File: src/rtl/mul_int_if.sv
// mul_int_if: start/busy handshake bundle for the sequential multiplier.
//   master (requester) drives start, sgn, x, y and observes busy, done, p, ovf.
//   slave  (mul_int)   observes the request and returns status and result.
//   start  request: latch operands and begin a multiply
//   sgn    1 = operands are two's-complement signed
//   x, y   multiplicand / multiplier (DSZ bits)
//   busy   calculation in progress
//   done   one-cycle pulse when p/ovf are updated
//   p      2*DSZ-bit product, held until the next accepted start
//   ovf    product does not fit in DSZ bits
interface mul_int_if #(
  parameter int DSZ = 32
) ();
  logic             start;
  logic             sgn;
  logic [DSZ-1:0]   x;
  logic [DSZ-1:0]   y;
  logic             busy;
  logic             done;
  logic [2*DSZ-1:0] p;
  logic             ovf;

  modport master (
    output start, sgn, x, y,
    input  busy, done, p, ovf
  );

  modport slave (
    input  start, sgn, x, y,
    output busy, done, p, ovf
  );
endinterface

File: src/rtl/mul_int.sv
// mul_int: sequential radix-2 shift-add multiplier, DSZ x DSZ -> 2*DSZ.
//   Signed operands are reduced to magnitudes on accept, multiplied unsigned
//   over DSZ iterations, and the sign is reapplied on the final iteration.
// Ports:
//   clk   clock, all state updates on the rising edge
//   rst   synchronous active-high reset, priority over start
//   bus   mul_int_if.slave: start/sgn/x/y in, busy/done/p/ovf out
module mul_int #(
  parameter int DSZ = 32
) (
  input  logic      clk,
  input  logic      rst,
  mul_int_if.slave  bus
);
  localparam int CW = $clog2(DSZ);
  localparam logic [DSZ-1:0]   ONE_W = 1;
  localparam logic [2*DSZ-1:0] ONE_P = 1;
  localparam logic [CW-1:0]    LAST_IT = CW'(DSZ - 1);

  typedef enum logic {
    ST_IDLE,
    ST_RUN
  } state_t;

  state_t           state_q, state_d;
  logic [CW-1:0]    cnt_q, cnt_d;
  logic [DSZ:0]     acc_q, acc_d;     // carry bit included
  logic [DSZ-1:0]   mc_q, mc_d;       // multiplicand magnitude
  logic [DSZ-1:0]   mq_q, mq_d;       // multiplier magnitude, shifts out LSB-first
  logic             neg_q, neg_d;
  logic             sgn_q, sgn_d;
  logic             done_q, done_d;
  logic [2*DSZ-1:0] p_q, p_d;
  logic             ovf_q, ovf_d;

  logic [DSZ:0]     sum;
  logic [2*DSZ-1:0] mag;
  logic [2*DSZ-1:0] p_new;
  logic [DSZ-1:0]   p_hi;

  always_comb begin
    // Partial-product add; DSZ+1 bits so the carry survives into the shift.
    sum   = acc_q + (mq_q[0] ? {1'b0, mc_q} : '0);
    // {sum, mq} >> 1, truncated to 2*DSZ bits, is the final magnitude.
    mag   = {sum, mq_q[DSZ-1:1]};
    p_new = neg_q ? (~mag + ONE_P) : mag;
    p_hi  = p_new[2*DSZ-1:DSZ];
  end

  always_comb begin
    state_d = state_q;
    cnt_d   = cnt_q;
    acc_d   = acc_q;
    mc_d    = mc_q;
    mq_d    = mq_q;
    neg_d   = neg_q;
    sgn_d   = sgn_q;
    done_d  = 1'b0;
    p_d     = p_q;
    ovf_d   = ovf_q;

    case (state_q)
      ST_IDLE: begin
        if (bus.start) begin
          state_d = ST_RUN;
          sgn_d   = bus.sgn;
          neg_d   = bus.sgn & (bus.x[DSZ-1] ^ bus.y[DSZ-1]);
          // Negating MIN yields MIN again, which read unsigned is 2^(DSZ-1).
          mc_d    = (bus.sgn & bus.x[DSZ-1]) ? (~bus.x + ONE_W) : bus.x;
          mq_d    = (bus.sgn & bus.y[DSZ-1]) ? (~bus.y + ONE_W) : bus.y;
          acc_d   = '0;
          cnt_d   = LAST_IT;
        end
      end
      ST_RUN: begin
        acc_d = {1'b0, sum[DSZ:1]};
        mq_d  = {sum[0], mq_q[DSZ-1:1]};
        cnt_d = cnt_q - 1'b1;
        if (cnt_q == '0) begin
          state_d = ST_IDLE;
          done_d  = 1'b1;
          p_d     = p_new;
          ovf_d   = sgn_q ? (p_hi != {DSZ{p_new[DSZ-1]}}) : (p_hi != '0);
        end
      end
      default: state_d = ST_IDLE;
    endcase
  end

  always_ff @(posedge clk) begin
    if (rst) begin
      state_q <= ST_IDLE;
      cnt_q   <= '0;
      acc_q   <= '0;
      mc_q    <= '0;
      mq_q    <= '0;
      neg_q   <= 1'b0;
      sgn_q   <= 1'b0;
      done_q  <= 1'b0;
      p_q     <= '0;
      ovf_q   <= 1'b0;
    end else begin
      state_q <= state_d;
      cnt_q   <= cnt_d;
      acc_q   <= acc_d;
      mc_q    <= mc_d;
      mq_q    <= mq_d;
      neg_q   <= neg_d;
      sgn_q   <= sgn_d;
      done_q  <= done_d;
      p_q     <= p_d;
      ovf_q   <= ovf_d;
    end
  end

  assign bus.busy = (state_q == ST_RUN);
  assign bus.done = done_q;
  assign bus.p    = p_q;
  assign bus.ovf  = ovf_q;
endmodule
File: src/flat_wrapper.sv
// flat-port wrapper written by rule: the top's interface ports become plain ports
module mul_int_flat 
#(
  parameter int DSZ = 32
)
  (clk, rst, bus_start, bus_sgn, bus_x, bus_y, bus_busy, bus_done, bus_p, bus_ovf);
  mul_int_if #(.DSZ(DSZ)) bus_i ();
  input  logic clk;
  input  logic rst;
  input wire logic [$bits(bus_i.start)-1:0] bus_start;
  input wire logic [$bits(bus_i.sgn)-1:0] bus_sgn;
  input wire logic [$bits(bus_i.x)-1:0] bus_x;
  input wire logic [$bits(bus_i.y)-1:0] bus_y;
  output wire logic [$bits(bus_i.busy)-1:0] bus_busy;
  output wire logic [$bits(bus_i.done)-1:0] bus_done;
  output wire logic [$bits(bus_i.p)-1:0] bus_p;
  output wire logic [$bits(bus_i.ovf)-1:0] bus_ovf;
  assign bus_i.start = bus_start;
  assign bus_i.sgn = bus_sgn;
  assign bus_i.x = bus_x;
  assign bus_i.y = bus_y;
  assign bus_busy = bus_i.busy;
  assign bus_done = bus_i.done;
  assign bus_p = bus_i.p;
  assign bus_ovf = bus_i.ovf;
  mul_int #(.DSZ(DSZ)) u_core (.clk(clk), .rst(rst), .bus(bus_i));
endmodule
File: config.mk
export PLATFORM = ihp-sg13g2
export DESIGN_NAME = mul_int_flat
export DESIGN_NICKNAME = d
export VERILOG_FILES = /design/src/rtl/mul_int_if.sv /design/src/rtl/mul_int.sv /design/src/flat_wrapper.sv
export SDC_FILE = /design/constraint.sdc
export NUM_CORES = 1
export LEC_CHECK = 0
export BUFFER_PORTS_ARGS = -buffer_cell sg13g2_buf_2
export CELL_PAD_IN_SITES_DETAIL_PLACEMENT = 1
export CELL_PAD_IN_SITES_GLOBAL_PLACEMENT = 2
export CORE_MARGIN = 20
export CORE_UTILIZATION = 42
export CTS_BUF_LIST = sg13g2_buf_4 sg13g2_buf_8
export DETAILED_ROUTE_END_ITERATION = 10
export PLACE_DENSITY = 0.95
export SLEW_MARGIN = 5
export SYNTH_ARGS = -nofsm -noshare
export SYNTH_HDL_FRONTEND = slang
export SYNTH_SLANG_ARGS = --single-unit
File: constraint.sdc
create_clock -name clk -period 5.8 [get_ports clk]
set_input_delay 1.16 -clock clk [delete_from_list [all_inputs] [get_ports clk]]
set_output_delay 1.16 -clock clk [all_outputs]
set_load 0.02 [all_outputs]
Word-level counts from Yosys, hierarchy flattened
Index checks and enable logic that the tools add are counted. Widths: inputs -> output; s select.

Multiplexer cells: 15. Reduce and logical (&&, ||, !) cells: 5. Bitwise operators: 8. Equality and inequality tests: 2. $add $sub $neg: 5.

Operator list (number): $mux 32 (4); $pmux 33 s2 (1); $add 32x1->32 const B (2); $add 64x1->64 const B (1); $mux 64 (1); $not 32->32 (2); $not 64->64 (1); $pmux 32 s2 (1); $add 33x33->33 (1); $mux 33 (1); $ne 32x32->1 (1); $reduce_bool 32->1 (1); $pmux 5 s2 (1); $logic_not 5->1 (1); $mux 5 (1); $sub 5x1->5 const B (1); $mux 1 (4); $reduce_and 2->1 (2); $and 1x1->1 (3); $ne 2x2->1 const B (1); $pmux 1 s2 (1); $reduce_or 2->1 (1); $not 1->1 (1); $xor 1x1->1 (1).

Word-level logic and storage cells: 45. Flip-flop bits (word level): 171.

Logic depth before layout (Yosys ltp)
Gate-level depths: netlist (run 1).

Depth after elaboration: 7. Gate-level depth with buffers: 27. Mapped depth without buffers: 18.

Worst setup path after synthesis (run 1)
Ideal clock, no wire load.

Path type: input to register. Start: in bus_x[0]. End: reg u_core.mc_q[31]. Path slack: 2.021 ns. Library setup time: 0.126 ns. Cell stages on the path: 20. Arrival time: 3.653 ns. Required time: 5.674 ns. Cells stage by stage: buf_1 > nor4_1 > and4_1 > buf_1 > nand4_1 > nor4_1 > nand4_1 > nand2b_1 > or4_1 > buf_1 > nor3_1 > nand2b_1 > nor3_1 > nand2b_1 > nor3_1 > nor2b_1 > nand2_1 > o21ai_1 > nand3_1 > a21oi_1.

Longest elaborated chain between the ends: 3.

Ends and longest elaborated chain: start: declaration (line flat_wrapper.sv:12) `input wire logic [$bits(bus_i.x)-1:0] bus_x;`; $not 32->32 (line mul_int.sv:69) `mc_d = (bus.sgn & bus.x[DSZ-1]) ? (~bus.x + ONE_W) : bus.x;`; $add 32x1->32 (line mul_int.sv:69); $mux 32 (line mul_int.sv:69); end signal: assignment (line mul_int.sv:106) `mc_q <= mc_d;`; end: declaration (line mul_int.sv:28) `logic [DSZ-1:0] mc_q, mc_d;`.

No other way between the ends. A chain may end at the register's enable or synchronous reset.

Worst setup path after layout (run 1)
Start: reg u_core.mq_q[1]. End: reg u_core.ovf_q, in the netlist u_core.bus.ovf.

Longest elaborated chain between the ends: 5.

Ends and longest elaborated chain: start: declaration (line mul_int.sv:29) `logic [DSZ-1:0] mq_q, mq_d;`; start signal: assignment (line mul_int.sv:107) `mq_q <= mq_d;`; $not 64->64 (*) (line mul_int.sv:46) `p_new = neg_q ? (~mag + ONE_P) : mag;`; $add 64x1->64 (*) (line mul_int.sv:46); $mux 64 (*) (line mul_int.sv:46); $ne 32x32->1 / $reduce_bool 32->1 (equally long branches) (line mul_int.sv:83) `ovf_d = sgn_q ? (p_hi != {DSZ{p_new[DSZ-1]}}) : (p_hi != '0);`; $mux 1 (*) (line mul_int.sv:83); end signal: assignment (line mul_int.sv:112) `ovf_q <= ovf_d;`; end: declaration (line mul_int.sv:34) `logic ovf_q, ovf_d;`.

Every way passes the cells marked *; elsewhere a longest branch is shown, timed or not.

==> flow_metrics.tcl, run 1 <==
set metrics [dict create \
    run_status "finished with violations" \
    violations "max-fanout violations" \
    path_cells "or4_1 > nor4_2 > nand3b_1 > nand3b_1 > or2_1 > nor3_2 > nand4_1 > a221oi_1 > nand3_1 > nor4_2 > nand3_1 > o21ai_1 > xor2_1 > a221oi_1 > nand3_1 > nor4_1 > mux2_1 > o21ai_1" \
    maxSlewViolCount 0 \
    cp_slowest_cell "nand4_1" \
    max_slew_margin_pct 83.62 \
    r2r_end "u_core.bus.ovf" \
    reg2reg_setup_slack_ps 1130 \
    crit_path_max_fanout 7 \
    setup_tns_ps 0 \
    final_cell_mix "350 x nor2_1, 201 x nand2_1, 170 x dfrbpq_1, 170 x tiehi, 164 x buf_1" \
    placedCellCount 2284 \
    fin_util_pct 47.83 \
    drtPass1Iterations 5 \
    grt_max_degree 17 \
    hold_depth 2 \
    drv_cap 0 \
    slowest_delay_ps 400 \
    grtUsageTotal_pct 9.656 \
    cp-startpoint "u_core.mq_q[1]" \
    placed_cell_area_sq_um 27450 \
    p_per_area_nw_per_um2 108.7 \
    routedWlPerCell_microns 26.39 \
    wirelength_microns 61830 \
    grt_pass1_wl_microns 97910 \
    cts_setup_buffers 0 \
    drc 0 \
    vias 14050 \
    setup_viol 0 \
    cts_buffer_depth 3 \
    fp.dieH_microns 288.3 \
    arrival_ps 4860 \
    ys_types 35 \
    synth_seq_cells 170 \
    diodes 0 \
    finalHoldViolations 0 \
    top_layer_used "Metal5" \
    crit_type "reg2reg" \
    path_depth 18 \
    startpoint_type "register" \
    globalplace.congestion 0.5168 \
    drv_fanout 1 \
    gr-total-overflow 0 \
    cts_tree "built" \
    period_minus_slack_ps 4673 \
    cp_top_family "simple AND/OR/NAND/NOR gates" \
    core_sq_um 59920 \
    syn_area_sq_um 25890 \
    rows 64 \
    synthCells 2075 \
    clkSlewWorstSetupHoldPaths_ps 30 \
    first_iter_violations 621 \
    stdcell_count 2343 \
    antenna_found_initial 0 \
    start_util_pct 43.21 \
    ctsResizeCount 0 \
    skew_ps 6.254 \
    min_period_over_period_pct 80.57 \
    rsz0062_at_grt "false" \
    layout_commonest_cell "nor2_1" \
    worst_slew_pin_slew_ps 410.6 \
    drtAntennaViolNets 0 \
    dieArea_sq_um 83110 \
    wl_metal2_microns 36230 \
    die_w_microns 288.3 \
    end_kind "register" \
    rr_startpoint "u_core.mq_q[1]" \
    ios 135 \
    grt_pass1_vias 14600 \
    cts.sinks 170 \
    cts_hold_buf 0 \
    dr_wl_metal4_microns 1650 \
    seq_area_frac_synth_pct 32.17 \
    syn2layout_area_growth_pct 10.69 \
    viasPerCell 5.995 \
    vdd_drop_max_uv 2033 \
    numCtsBuffers 49 \
    min_path_type "reg2reg" \
    final_area_sq_um 28660 \
    route.metal3.wl_microns 23940 \
    dp_hpwl_microns 50580 \
    io_buffer_count 134 \
    leakagePower_nw 1814 \
    drive_above_1_share_pct 8.109 \
    max_freq_ghz 0.2140 \
    crit_buf_inv 0 \
    syn-mean-instance-area_sq_um 12.48 \
    n_tap_cell 0 \
    hp-start "u_core.bus.p[23]" \
    synth_warnings 1 \
    fin_nets 2403 \
    cts_max_level 5 \
    crit_path_frequent_cell "nand3_1" \
    reg2reg_depth 18 \
    root_buffer "buf_8" \
    hold_end "u_core.bus.p[23]" \
    insertion_delay_ps 310 \
    cp.required_ps 5990 \
]
## worst max path at each step
| stage | endpoint | slack (ps) |
|---|---|---|
| CTS | u_core.bus.ovf | 1170 |
| global route | u_core.bus.ovf | 640 |
| finish | u_core.bus.ovf | 1130 |
| global placement | u_core.bus.ovf | 1590 |
| detailed placement | u_core.bus.ovf | 1210 |
| floorplan | u_core.mc_q[31] | 2020 |
## cells in the mapped netlist
cell | count | area, sq um
nor2b_1 | 47 | 426.4
and2_1 | 36 | 326.6
a22oi_1 | 47 | 509.9
nor4_1 | 17 | 185.1
buf_8 | 2 | 47.17
a221oi_1 | 23 | 333.8
nor2_2 | 1 | 10.89
nor4_2 | 4 | 87.09
a21oi_1 | 150 | 1361
nand2_1 | 201 | 1459
mux2_1 | 16 | 290.3
buf_2 | 12 | 108.9
inv_1 | 71 | 386.5
nor3_1 | 122 | 1107
buf_16 | 1 | 45.36
nand2_2 | 1 | 10.89
dfrbpq_1 | 170 | 8328
and4_1 | 10 | 145.2
a21o_1 | 24 | 304.8
nand4_1 | 19 | 206.8
and3_1 | 10 | 127.0
tiehi | 1 | 7.258
buf_4 | 15 | 217.7
or2_1 | 18 | 163.3
nand3_1 | 53 | 480.8
buf_1 | 228 | 1655
or3_1 | 16 | 203.2
nand3b_1 | 17 | 215.9
o21ai_1 | 155 | 1406
or4_1 | 9 | 130.6
nor3_2 | 1 | 16.33
nor2_1 | 350 | 2540
xnor2_1 | 123 | 1785
xor2_1 | 57 | 827.4
nand2b_1 | 48 | 435.5
## cell type report
class	count	area, sq um
multi-input cells	1575	15100
clock buffers	49	1156
flip-flops and latches	170	8328
fillers	4513	31260
tie cells	170	1234
repair buffers	298	2406
inverters	71	386.5
clock inverters	10	54.43
## state kept, by name (all words and copies together) (netlist names)
register and count:
u_core.bus.ovf 1, u_core.acc_q 32, u_core.cnt_q 5, u_core.sgn_q 1
u_core.mq_q 32, u_core.bus.done 1, u_core.neg_q 1, u_core.mc_q 32
u_core.bus.p 64, u_core.bus.busy 1
## kinds of logic after synthesis
family	count (synthesis)	share of synthesized area [%]
AND/OR/NAND/NOR	980	31.97
AO/OA/AOI/OAI	399	15.12
buffers and inverters	329	9.502
XOR/XNOR	180	10.09
flip-flops	170	32.17
multiplexers	16	1.121
other	1	0.02803
## worst reg2reg max path, stage delays in order, from the launching register on
cell and delay, ps:
dfrbpq_1 240, or4_1 340, nor4_2 260, nand3b_1 310
nand3b_1 230, or2_1 190, nor3_2 180, nand4_1 400
a221oi_1 380, nand3_1 350, nor4_2 300, nand3_1 240
o21ai_1 240, xor2_1 200, a221oi_1 220, nand3_1 130
nor4_1 160, mux2_1 150, o21ai_1 50
## metrics by stage
stage	power (W)	setup slack (ps)	hold WS, ps
floorplan	0.002004	2021	289.7
global placement	0.002105	1588	284.9
detailed placement	0.002119	1207	287.7
CTS	0.003125	1167	296.0
global route	0.003228	639.8	317.4
finish	0.003117	1127	295.2
## power by group
| part | switching, W | internal [W] |
|---|---|---|
| logic | 0.000254 | 0.000151 |
| clock network | 0.000382 | 0.000624 |
| registers | 0.0000433 | 0.00166 |
## routing by layer
metal	track usage, %	up-vias
Metal2	26.49	6416
Metal1	-	7334
Metal4	0.06154	7
Metal3	13.49	290
Metal5	0	-
No activity file was read; power rests on OpenSTA's default activity.
==> run 2, diff against run 1 <==
Settings changed: CORE_UTILIZATION 42 to 39, PLACE_DENSITY 0.95 to 0.93.
Clock period 5.8 ns to 4.55 ns, I/O delays scaled along.
==> flow_metrics.tcl, run 2 (synthesized netlist as in run 1, its figures left out) <==
set metrics [dict create \
    hold_end "u_core.bus.p[45]" \
    gr-total-overflow 0 \
    start_util_pct 39.74 \
    grt_pass1_vias 14540 \
    antenna_found_initial 0 \
    min_path_type "reg2reg" \
    io_buffer_count 134 \
    n_tap_cell 0 \
    path_cells "or4_1 > nor4_2 > nand3b_1 > nand3b_1 > or2_1 > nor3_2 > nand4_1 > a221oi_1 > nand3_1 > nor4_2 > nand3_1 > o21ai_1 > xor2_1 > a221oi_1 > nand3_1 > nor4_1 > mux2_1 > o21ai_1" \
    leakagePower_nw 2144 \
    min_period_over_period_pct 88.80 \
    cp.required_ps 4750 \
    skew_ps 11.54 \
    dieArea_sq_um 88610 \
    arrival_ps 4240 \
    pwr-share-seq_pct 54.6 \
    violations "max-fanout violations" \
    p_clk_share_pct 32.5 \
    drv_cap 0 \
    finalHoldViolations 0 \
    hold_depth 2 \
    routedWlPerCell_microns 26.62 \
    hold_slack_ps 295.9 \
    final_cell_mix "350 x nor2_1, 201 x nand2_1, 170 x dfrbpq_1, 170 x tiehi, 169 x buf_1" \
    cts.sinks 170 \
    grt_pass1_wl_microns 97700 \
    setup_viol 0 \
    cp_slowest_cell "or4_1" \
    cts_max_level 5 \
    grt_util_metal2_pct 25.10 \
    end_kind "register" \
    drtPass1Iterations 5 \
    cts_tree "built" \
    preCtsSetupSlack_ps 515.9 \
    crit_type "reg2reg" \
    rows 67 \
    p_per_area_nw_per_um2 138.8 \
    insertion_delay_ps 320 \
    maxSlewViolCount 0 \
    wirelength_microns 62530 \
    max_slew_margin_pct 84.01 \
    crit_path_frequent_cell "nand3_1" \
    ios 135 \
    globalplace.congestion 0.5093 \
    grtUsageTotal_pct 9.127 \
    diodes 0 \
    rsz0062_at_grt "false" \
    fp.dieH_microns 297.7 \
    combPwrFrac_pct 12.9 \
    intPower_w 0.003105 \
    root_buffer "buf_8" \
    crit_path_max_fanout 7 \
    reg2reg_setup_slack_ps 510 \
    vias 14020 \
    cts_buffer_depth 3 \
    viasPerCell 5.970 \
    top_usage_layer "Metal2" \
    rr_startpoint "u_core.mq_q[1]" \
    worst_slew_pin_slew_ps 400.8 \
    grtUsagemetal4_pct 0.1157 \
    dp_hpwl_microns 50700 \
    slowest_delay_ps 320 \
    cts_hold_buf 0 \
    setup_tns_ps 0 \
    switching_share_pct 22.03 \
    syn2layout_area_growth_pct 10.87 \
    numCtsBuffers 49 \
    core_sq_um 65160 \
    ctsResizeCount 0 \
    drtAntennaViolNets 0 \
    drc 0 \
    drv_fanout 1 \
    drive_above_1_share_pct 8.131 \
    crit_buf_inv 0 \
    period_minus_slack_ps 4040 \
    run_status "finished with violations" \
    cp_top_family "simple AND/OR/NAND/NOR gates" \
    p_sw_w 0.0008777 \
    die_w_microns 297.7 \
    clkSlewWorstSetupHoldPaths_ps 30 \
    fin_nets 2409 \
    grt_max_degree 17 \
    reg2reg_depth 18 \
    largest_register_ffs 64 \
    startpoint_type "register" \
    timing.final.ws_setup_ps 509.7 \
    cts_setup_buffers 0 \
    vdd_drop_max_uv 5088 \
    metal3_usage_pct 12.64 \
    hp-start "u_core.bus.p[45]" \
    r2r_end "u_core.bus.ovf" \
    first_iter_violations 838 \
    max_freq_ghz 0.2475 \
    layout_commonest_cell "nor2_1" \
]
==> run 2: cell types whose count changed in the layout (fill, tap and decap cells not counted) <==
cell,delta
buf_2,+1
buf_1,+5
==> run 2: routing by layer <==
| layer | wire (microns) | part of all wire [%] | vias to the layer above |
|---|---|---|---|
| Metal5 | 0 | 0 | - |
| Metal1 | - | - | 7318 |
| Metal4 | 1566 | 2.5 | 0 |
| Metal3 | 23990 | 38 | 258 |
| Metal2 | 36980 | 59 | 6447 |
==> run 2: tightest hold or removal path: stages (launching register included) <==
cell	delay, ps
dfrbpq_1	170
nand2_1	30
a21oi_1	50
==> run 2: per-stage QoR <==
stage | util [%] | area (sq um) | total power [W] | cells
2_1_floorplan | - | 27120 | 0.002555 | 2244
3_3_place_gp | 42.18 | 27480 | 0.002686 | 2288
3_5_place_dp | 42.18 | 27480 | 0.002704 | 2288
4_1_cts | 44.04 | 28690 | 0.003998 | 2347
5_1_grt | 44.06 | 28710 | 0.004128 | 2349
6_report | 44.06 | 28710 | 0.003985 | 2349
==> run 2: power by group through the flow <==
stage	clock network [W]	logic, W	registers [W]
after global placement	0	0.000497	0.00219
final	0.00130	0.000516	0.00217
after detailed placement	0	0.000512	0.00219
after floorplan	0	0.000397	0.00216
after CTS	0.00131	0.000516	0.00217
after global routing	0.00137	0.000576	0.00218
==> run 2: cell type report <==
cell class / instances / area [sq um]
Sequential cell: 170 / 8328
Clock buffer: 49 / 1156
Tie cell: 170 / 1234
Fill cell: 4911 / 36450
Clock inverter: 10 / 54.43
Inverter: 71 / 386.5
Timing Repair Buffer: 304 / 2451
Multi-Input combinational cell: 1575 / 15100
==> run 2: worst max-delay path by stage <==
stage,startpoint,to,slack [ps],cells past startpoint
2_1_floorplan,bus_x[0],u_core.mc_q[31],1020,20
3_3_place_gp,bus_x[0],u_core.mc_q[30],680,19
3_5_place_dp,u_core.acc_q[0],u_core.bus.ovf,520,19
4_1_cts,u_core.acc_q[0],u_core.bus.ovf,490,19
5_1_grt,u_core.mq_q[1],u_core.bus.ovf,20,18
6_report,u_core.mq_q[1],u_core.bus.ovf,510,18
==> run 3, diff against run 2 <==
Settings changed: CAP_MARGIN set to 15, CELL_PAD_IN_SITES_DETAIL_PLACEMENT 1 to not set, CELL_PAD_IN_SITES_GLOBAL_PLACEMENT 2 to not set, CORE_UTILIZATION 39 to 55, PLACE_DENSITY 0.93 to 0.84.
==> flow_metrics.tcl, run 3 (synthesized netlist as in run 1, its figures left out) <==
set metrics [dict create \
    grt_pass1_vias 13570 \
    diodes 0 \
    path_cells "buf_1 > a22oi_1 > inv_1 > a221oi_1 > o21ai_1 > a221oi_1 > xor2_1 > nor4_2 > nand3_1 > buf_4 > nor4_2 > nand3_1 > o21ai_1 > xor2_1 > a221oi_1 > nand3_1 > nor4_1 > mux2_1 > o21ai_1" \
    crit_path_max_fanout 7 \
    max_slew_margin_pct 83.71 \
    max_freq_ghz 0.2431 \
    cp_top_family "compound AO/OA/AOI/OAI gates" \
    io_buffer_count 134 \
    insertion_delay_ps 310 \
    crit_buf_inv 3 \
    leakagePower_nw 1198 \
    root_buffer "buf_8" \
    p_per_area_nw_per_um2 137.2 \
    arrival_ps 4300 \
    vias 14160 \
    final_cell_mix "350 x nor2_1, 201 x nand2_1, 170 x dfrbpq_1, 170 x tiehi, 168 x buf_1" \
    vdd_drop_max_uv 4023 \
    grt_max_degree 17 \
    preCtsSetupSlack_ps 342.1 \
    die_w_microns 257.0 \
    drv_fanout 1 \
    first_iter_violations 978 \
    fp.dieH_microns 257.0 \
    largest_register_ffs 64 \
    violations "max-fanout violations" \
    cts.sinks 170 \
    drive_above_1_share_pct 8.135 \
    start_util_pct 56.51 \
    grtUsageTotal_pct 10.60 \
    gr-total-overflow 0 \
    setup_viol 0 \
    n_tap_cell 0 \
    slowest_delay_ps 330 \
    skew_ps 10.02 \
    core_sq_um 45820 \
    drv_cap 0 \
    cts_buffer_depth 3 \
    final_area_sq_um 28710 \
    multi_input_area_sq_um 15100 \
    end_kind "register" \
    routedWlPerCell_microns 22.85 \
    num-fill-cells 2472 \
    drc 0 \
    rows 56 \
    worst_slew_pin_slew_ps 408.5 \
    crit_type "reg2reg" \
    min_path_type "reg2reg" \
    wirelength_microns 53640 \
    drtPass1Iterations 5 \
    cp_slowest_cell "a221oi_1" \
    viasPerCell 6.032 \
    ctsResizeCount 0 \
    placed_cell_area_sq_um 27460 \
    period_minus_slack_ps 4113 \
    min_period_over_period_pct 90.39 \
    globalplace.congestion 0.5311 \
    grt_pass1_wl_microns 85240 \
    clkSlewWorstSetupHoldPaths_ps 30 \
    layout_commonest_cell "nor2_1" \
    cts_tree "built" \
    seq_area_sq_um 8328 \
    fin_nets 2408 \
    dp_hpwl_microns 43270 \
    reg2reg_setup_slack_ps 440 \
    drtAntennaViolNets 0 \
    startpoint_type "register" \
    finalHoldViolations 0 \
    ios 135 \
    run_status "finished with violations" \
    maxSlewViolCount 0 \
    timing.final.ws_setup_ps 437.2 \
    syn2layout_area_growth_pct 10.86 \
    numCtsBuffers 49 \
    dieArea_sq_um 66040 \
    cts_max_level 5 \
    cp.required_ps 4740 \
    antenna_found_initial 0 \
]
## run 3: routing by layer
| layer | track usage (%) | wire length (microns) | vias to the layer above |
|---|---|---|---|
| Metal1 | - | - | 7327 |
| Metal2 | 28.28 | 29330 | 6273 |
| Metal3 | 15.11 | 21250 | 555 |
| Metal4 | 0.3831 | 2915 | 8 |
| Metal5 | 0.1051 | 141 | - |
## run 3: cell type report
cell class	instances	area share (%)
Clock buffer	49	4.026
Clock inverter	10	0.1896
Inverter	71	1.346
Multi-Input combinational cell	1575	52.59
Sequential cell	170	29.01
Tie cell	170	4.298
Timing Repair Buffer	303	8.533
## run 3: timing repair
| action | in CTS | in global routing |
|---|---|---|
| setup buffers | 0 | 4 |
| endpoints found under the setup margin | 0 | 3 |
| hold buffers | 0 | 0 |
| endpoints found under the hold margin | 0 | 0 |
## run 3: final timing paths
kind	from	end	cells after the start
min reg2reg	u_core.bus.p[54]	u_core.bus.p[54]	2
min	u_core.bus.p[54]	u_core.bus.p[54]	2
max reg2reg	u_core.mc_q[4]	u_core.bus.ovf	19
max	u_core.mc_q[4]	u_core.bus.ovf	19
## run 3: metrics by stage
| step | hold slack, ps | std cells | utilization, % | power, W | TNS, ps |
|---|---|---|---|---|---|
| final | 298.7 | 2348 | 62.64 | 0.003938 | 0 |
| after global placement | 283.3 | 2285 | 59.92 | 0.002664 | 0 |
| after detailed placement | 293.3 | 2285 | 59.92 | 0.002681 | 0 |
| after global routing | 316.7 | 2348 | 62.64 | 0.004077 | -20.29 |
| after floorplan | 289.7 | 2244 | - | 0.002555 | 0 |
| after CTS | 302.5 | 2344 | 62.56 | 0.003942 | 0 |
## run 3: worst min-delay path: cells and delay by family (launching register included)
kind	cells	cell delay [ps]
compound gates	1	50
flops	1	180
simple gates	1	40
## run 3: report_power, final
part / switching (W) / internal [W]
logic: 0.000311 / 0.000193
registers: 0.0000541 / 0.00212
clock network: 0.000468 / 0.000795
total: 0.000832 / 0.00310
